--- src/rtl/aes_ctr_sched.sv ---
// AES CTR-mode block scheduler: one counter increment and one cipher-core handoff per block.
// Optional watchdog on the WAIT state is compiled in with AES_CTR_SCHED_WDOG_EN.
module aes_ctr_sched #(
  parameter int NumBlocksW    = 16,
  parameter int TimeoutCycles = 64
) (
  input  logic                  clk_i,
  input  logic                  rst_i,
  input  logic                  start_i,
  input  logic [NumBlocksW-1:0] num_blocks_i,
  input  logic                  abort_i,
  output logic                  busy_o,
  output logic                  done_o,
  output logic                  err_o,
  output logic                  incr_o,
  input  logic                  ctr_ready_i,
  input  logic                  ctr_alert_i,
  output logic                  blk_valid_o,
  input  logic                  blk_ready_i,
  output logic [NumBlocksW-1:0] blk_idx_o
);

  typedef enum logic [2:0] {
    ST_IDLE    = 3'd0,
    ST_REQ     = 3'd1,
    ST_WAIT    = 3'd2,
    ST_PRESENT = 3'd3,
    ST_ERROR   = 3'd4
  } state_e;

  state_e                state_q, state_d;
  logic [NumBlocksW-1:0] remaining_q, remaining_d;
  logic [NumBlocksW-1:0] idx_q, idx_d;
  logic                  abort_pend_q, abort_pend_d;
  logic                  done_q, done_d;

`ifdef AES_CTR_SCHED_WDOG_EN
  localparam int WdogW = $clog2(TimeoutCycles + 1);
  logic [WdogW-1:0] wdog_q, wdog_d;

  // Watchdog counter register
  always_ff @(posedge clk_i or posedge rst_i) begin
    if (rst_i) begin
      wdog_q <= '0;
    end else begin
      wdog_q <= wdog_d;
    end
  end
`else
  if (TimeoutCycles < 2) begin : g_timeout_unused
  end
`endif

  // Scheduler state and bookkeeping registers
  always_ff @(posedge clk_i or posedge rst_i) begin
    if (rst_i) begin
      state_q      <= ST_IDLE;
      remaining_q  <= '0;
      idx_q        <= '0;
      abort_pend_q <= 1'b0;
      done_q       <= 1'b0;
    end else begin
      state_q      <= state_d;
      remaining_q  <= remaining_d;
      idx_q        <= idx_d;
      abort_pend_q <= abort_pend_d;
      done_q       <= done_d;
    end
  end

  // Next-state logic; alert overrides every other event
  always_comb begin
    state_d      = state_q;
    remaining_d  = remaining_q;
    idx_d        = idx_q;
    abort_pend_d = abort_pend_q;
    done_d       = 1'b0;
`ifdef AES_CTR_SCHED_WDOG_EN
    wdog_d       = wdog_q;
`endif
    if (ctr_alert_i) begin
      state_d = ST_ERROR;
    end else begin
      case (state_q)
        ST_IDLE: begin
          if (start_i) begin
            if (num_blocks_i != '0) begin
              remaining_d = num_blocks_i;
              idx_d       = '0;
              state_d     = ST_REQ;
            end else begin
              done_d = 1'b1;
            end
          end else begin
            state_d = ST_IDLE;
          end
        end
        ST_REQ: begin
          if (abort_i) begin
            state_d = ST_IDLE;
          end else if (ctr_ready_i) begin
            state_d = ST_WAIT;
`ifdef AES_CTR_SCHED_WDOG_EN
            wdog_d  = '0;
`endif
          end else begin
            state_d = ST_REQ;
          end
        end
        ST_WAIT: begin
          // An abort here is only honoured once the counter FSM is back to idle
          if (ctr_ready_i) begin
            if (abort_pend_q || abort_i) begin
              state_d = ST_IDLE;
            end else begin
              state_d = ST_PRESENT;
            end
          end else begin
            if (abort_i) begin
              abort_pend_d = 1'b1;
            end else begin
              abort_pend_d = abort_pend_q;
            end
`ifdef AES_CTR_SCHED_WDOG_EN
            if (wdog_q == WdogW'(TimeoutCycles)) begin
              state_d = ST_ERROR;
            end else begin
              wdog_d = wdog_q + WdogW'(1);
            end
`endif
          end
        end
        ST_PRESENT: begin
          if (abort_i) begin
            state_d = ST_IDLE;
          end else if (blk_ready_i) begin
            if (remaining_q == NumBlocksW'(1)) begin
              done_d  = 1'b1;
              state_d = ST_IDLE;
            end else begin
              remaining_d = remaining_q - NumBlocksW'(1);
              idx_d       = idx_q + NumBlocksW'(1);
              state_d     = ST_REQ;
            end
          end else begin
            state_d = ST_PRESENT;
          end
        end
        ST_ERROR: begin
          state_d = ST_ERROR;
        end
        default: begin
          state_d = ST_ERROR;
        end
      endcase
    end
    if (state_d == ST_IDLE) begin
      abort_pend_d = 1'b0;
    end else begin
      abort_pend_d = abort_pend_d;
    end
  end

  assign busy_o      = (state_q == ST_REQ) || (state_q == ST_WAIT) || (state_q == ST_PRESENT);
  assign done_o      = done_q;
  assign err_o       = (state_q == ST_ERROR);
  assign incr_o      = (state_q == ST_REQ);
  assign blk_valid_o = (state_q == ST_PRESENT);
  assign blk_idx_o   = idx_q;

endmodule
--- config.mk ---
export PLATFORM = ihp-sg13g2
export DESIGN_NAME = aes_ctr_sched
export DESIGN_NICKNAME = d
export VERILOG_FILES = /design/src/rtl/aes_ctr_sched.sv
export SDC_FILE = /design/constraint.sdc
export NUM_CORES = 1
export LEC_CHECK = 0
export ABC_AREA = 0
export BUFFER_PORTS_ARGS = -buffer_cell sg13g2_buf_2
export CORE_ASPECT_RATIO = 0.8
export CORE_MARGIN = 22
export CORE_UTILIZATION = 50
export DETAILED_ROUTE_END_ITERATION = 10
export GPL_ROUTABILITY_DRIVEN = 0
export PLACE_DENSITY = 0.81
export SYNTH_ARGS = -nofsm -noshare
export SYNTH_HDL_FRONTEND = slang
export SYNTH_SLANG_ARGS = --single-unit
--- constraint.sdc ---
create_clock -name clk_i -period 1.85 [get_ports clk_i]
set_input_delay 0.37 -clock clk_i [delete_from_list [all_inputs] [get_ports clk_i]]
set_output_delay 0.37 -clock clk_i [all_outputs]
set_load 0.03 [all_outputs]
Word level (Yosys, flattened, before mapping)

Index checks and enable logic that the tools add are counted.

Word-level logic and storage cells: 66
Output and inout port bits: 21
Register bits: 37
Bits of input ports: 23

Reductions and logical operators: 11
Eq/ne operators: 12
Muxes and demuxes: 35
Bitwise logic cells: 1
Add/subtract/negate cells: 2

Operators by type and width:

| kind                                                  | count |
|---|---|
| two-way mux 16 bit                                    | 10 |
| case mux 16 bit (2 select lines)                      | 2 |
| two-way mux 3 bit                                     | 6 |
| adder 16 x 1 -> 16 bit, second input constant         | 1 |
| == test 16 x 1 -> 1 bit, second input constant        | 1 |
| nonzero test 16 bit                                   | 1 |
| subtractor 16 x 1 -> 16 bit, second input constant    | 1 |
| two-way mux 1 bit                                     | 12 |
| case mux 3 bit (4 select lines)                       | 1 |
| inequality test 2 bit, second input constant          | 4 |
| AND reduction 7 bit                                   | 1 |
| == test 3 x 2 -> 1 bit, second input constant         | 2 |
| zero test 3 bit                                       | 2 |
| two-way mux 2 bit                                     | 3 |
| inequality test 2 x 1 -> 1 bit, second input constant | 3 |
| nonzero test 2 bit                                    | 3 |
| AND reduction 4 bit                                   | 1 |
| == test 3 x 1 -> 1 bit, second input constant         | 1 |
| == test 3 bit, second input constant                  | 1 |
| logical OR 1 bit                                      | 3 |
| case mux 1 bit (2 select lines)                       | 1 |
| inverter 1 bit                                        | 1 |

Depth between registers and ports, before layout

Depth in word-level cells: 9
Gate-level depth with buffers: 9
Mapped depth without buffers: 5

Least setup slack after synthesis

OpenSTA, ideal clock, no wires.

Path type: input port to flip-flop
Start: in num_blocks_i[3]
End: reg remaining_q[6]
Library setup time: 0.116 ns
Slack: 0.434 ns
Buffers on the path: 2
Arrival: 1.300 ns
Data required time: 1.734 ns
Cell stages on the path: 7
Cell sequence: or4_1 -> nor4_2 -> a221oi_1 -> buf_4 -> buf_8 -> a221oi_1 -> or4_1

Word-level cells in the longest chain between the ends: 3

RTL lines:

| element                         | RTL line | source |
|---|---|---|
| start: declaration              | 10       | `input logic [NumBlocksW-1:0] num_blocks_i,` |
| nonzero test 16 bit             | 87       | `if (num_blocks_i != '0) begin` |
| inequality test 2 bit (no line) | --       |  |
| AND reduction 7 bit (no line)   | --       |  |
| end signal: assignment          | 64       | `remaining_q <= remaining_d;` |
| end: declaration                | 32       | `logic [NumBlocksW-1:0] remaining_q, remaining_d;` |

No other way between the ends.
A chain may end at the register's enable or synchronous reset.

Worst setup path in the final report

Start: reg remaining_q[5]
End: reg remaining_q[14]

Word-level cells in the longest chain between the ends: 5
Elaborated cells on any way between the ends: 8
Those cells by class: add/sub: 1; eq/ne: 2; mux: 4; reduce/logical: 1

RTL lines:

| element                          | RTL line | source |
|---|---|---|
| subtractor 16 x 1 -> 16 bit      | 141      | `remaining_d = remaining_q - NumBlocksW'(1);` |
| two-way mux 16 bit               | 137      | `if (remaining_q == NumBlocksW'(1)) begin` |
| two-way mux 16 bit               | 136      | `end else if (blk_ready_i) begin` |
| two-way mux 16 bit               | 134      | `if (abort_i) begin` |
| case mux 16 bit (2 select lines) | 84       | `case (state_q)` |

Several ways; a longest one is shown, not always the timed one. The select of a mux whose other input is x is not followed.

==> run_results.csv <==
group,metric,value,unit
drt,wl_metal2,4710,µm
final_layout,final_cell_mix,"buf_2 (43), buf_1 (41), dfrbpq_1 (37)",
setup_path,cp-start-kind,"flop",
clock_network,cts_max_level,3,
clock_network,path_clk_slew,50,ps
drt,dr.pass1.iters,4,
synthesis,syn_avg_cell_area,14.76,µm²
clock_network,cts_max_path_buffers,2,
sta,rsz0062_at_grt,"no",
die,die_area,19510,µm²
drt,drt-vias-per-instance,6.244,
run_status,status,"completed",
setup_path,required,1950,ps
setup_path,critPathTopFamily,"simple AND/OR/NAND/NOR gates",
sta,finalCritPeriodShare,0.8431,
setup_path,path_max_fanout,8,
place,post-place-ws,150.1,ps
synthesis,syn_area,4560,µm²
drt,vias,2410,
grt,grt_util_all_layers,0.06772,
clock_network,cts_tree,"built",
synthesis,synth_area_leaders,"dfrbpq_1 (40%), mux2_1 (6.0%), nor2b_1 (5.0%)",
sta,worst_slack,290.3,ps
clock_network,cts_buffers,9,
place,dp_hpwl,7429,µm
sta,hold_viol_final,0,
setup_path,slowest_stage,"and4_1",
final_layout,fin_cells,386,
synthesis,seq_area_frac_synth,0.3976,
sta,tns,0,ps
drt,finalWirelength,9256,µm
sta,max_freq,641.2,MHz
clock_network,clkSinkCount,37,
clock_network,cts_root_buf,"buf_4",
sta,fin_skew,7.170,ps
synthesis,synth_top_cell_area_share,0.3976,
clock_network,clk_latency,220,ps
final_layout,layout-drive-gt1-share,0.1477,
setup_path,cp.depth,7,
setup_path,worstRegToRegCells,7,
die,design.core.area,8862,µm²
worst_hold_path,hold_class,"primary input to flop",
synthesis,yosysWarnings,1,
clock_network,cts_setup_buffers,0,
final_layout,mostFrequentLayoutCell,"buf_2",
final_layout,diodes,0,
final_layout,nets,408,
grt,overflow,0,
final_layout,design_area,5200,µm²
sta,maxSlewHeadroom,0.8525,
pwr,p_leak,250.2,nW
setup_path,reg2reg_slack,290,ps
die,rows,22,
place,dp_cells,374,
setup_path,critical_path_class,"flop to flop",
drt,ant_nets,0,
drt,drc,0,
die,taps,0,
final_layout,post-route-util,0.5868,
synthesis,synth.net_count,332,
pwr,finalPower,1.592,mW
die,io_pins,44,
setup_path,reg2reg_to,"remaining_q[14]",
pwr,ir_drop,3.702,mV
drt,drt_iter0_markers,147,
grt,grt_pass1_vias,2491,
synthesis,synth.distinct_cells,29,
sta,setup_viol,0,
clock_network,post_cts_resized,0,
sta,fanout_violations,0,
die,initial_core_util,0.5145,
setup_path,startpoint,"remaining_q[5]",
grt,grt_antenna_before_repair,0,
setup_path,timing.rr.start,"remaining_q[5]",
die,die_y,129.4,µm
setup_path,critPathArrivalTime,1660,ps
sta,min_period,1560,ps
die,die_w,150.8,µm
final_layout,area_growth_syn_to_layout,14.05,%
setup_path,path_buf_inv,2,
flow_run,cap_violations,0,
synthesis,synth_seq_cells,37,
sta,tightest_slew,369.7,ps
setup_path,max_stage_delay,310,ps
synthesis,yosys.area.top_type,"dfrbpq_1",
grt,grt_first_pass_wirelength,14890,µm
sta,slew_violations,0,
synthesis,synth_cells,309,
setup_path,worstPathCellList,"nor4_2 -> and4_1 -> a22oi_1 -> buf_8 -> buf_1 -> and3_1 -> o21ai_1",
setup_path,crit_end,"remaining_q[14]",
setup_path,crit_path_end_kind,"flop",
grt,grt_start_max_net_pins,9,
place,io_buffers,43,
sta,hold_ws,307.8,ps
drt,metal3_length,4209,µm
place,place_area,5053,µm²
pwr,p_per_area,306.1,nW/µm²
drt,post_drt_wl_per_cell,23.98,µm
clock_network,ctsHoldBuffers,0,
drt,wl_metal4,332,µm
## worst min path at each step
stage | start | end | slack [ps] | cells after the start
2_1_floorplan | remaining_q[15] | remaining_q[15] | 270 | 2
3_3_place_gp | abort_pend_q | abort_pend_q | 290 | 2
3_5_place_dp | abort_pend_q | abort_pend_q | 300 | 2
4_1_cts | ctr_alert_i | state_q[0] | 300 | 2
5_1_grt | ctr_alert_i | state_q[0] | 290 | 2
6_report | ctr_alert_i | state_q[1] | 310 | 2
## metal layers
metal   global-route usage  part of all wire
Metal5                   0           0.00032
Metal2              0.1698              0.51
Metal4                   0             0.036
Metal3              0.1088              0.45
## area by class of cell
| type | instances | area (µm²) |
|---|---|---|
| sequential | 37 | 1813 |
| timing repair buffer | 85 | 711.2 |
| clock buffer | 9 | 130.6 |
| fill | 503 | 3661 |
| inverter | 20 | 108.9 |
| multi-input combinational | 232 | 2420 |
| clock inverter | 3 | 16.33 |
## kinds of logic after synthesis
| logic type | after synthesis | synth area share |
|---|---|---|
| simple gates | 163 | 0.3490 |
| mux | 15 | 0.05969 |
| compound gates | 54 | 0.1221 |
| flops | 37 | 0.3976 |
| buf+inv | 40 | 0.07163 |
## cell usage after synthesis
| cell type | count |
|---|---|
| nand2b_1 | 8 |
| a221oi_1 | 4 |
| nor2b_1 | 25 |
| nand2_1 | 12 |
| nor3_1 | 12 |
| inv_1 | 20 |
| nand4_1 | 13 |
| nand3_1 | 13 |
| buf_4 | 2 |
| or4_1 | 6 |
| a21oi_2 | 1 |
| or2_1 | 8 |
| mux2_1 | 15 |
| or3_1 | 3 |
| a21o_1 | 6 |
| a22oi_1 | 10 |
| buf_1 | 10 |
| and4_1 | 7 |
| buf_2 | 5 |
| nor4_2 | 3 |
| a21oi_1 | 11 |
| nor2_1 | 26 |
| o21ai_1 | 22 |
| nand3b_1 | 2 |
| dfrbpq_1 | 37 |
| and2_1 | 12 |
| nor4_1 | 9 |
| and3_1 | 4 |
| buf_8 | 3 |
## sequential cells by signal, summed over array words and instances, names as in the netlist
register,cells
abort_pend_q,1
done_o,1
blk_idx_o,16
remaining_q,16
state_q,3
## power by group
group	switching (mW)	internal (mW)	total, mW
Sequential	0.0225	1.10	1.12
Clock	0.189	0.183	0.373
Combinational	0.0547	0.0433	0.0980
Total	0.267	1.32	1.59
Note: power is estimated with default switching activity, not from simulation.
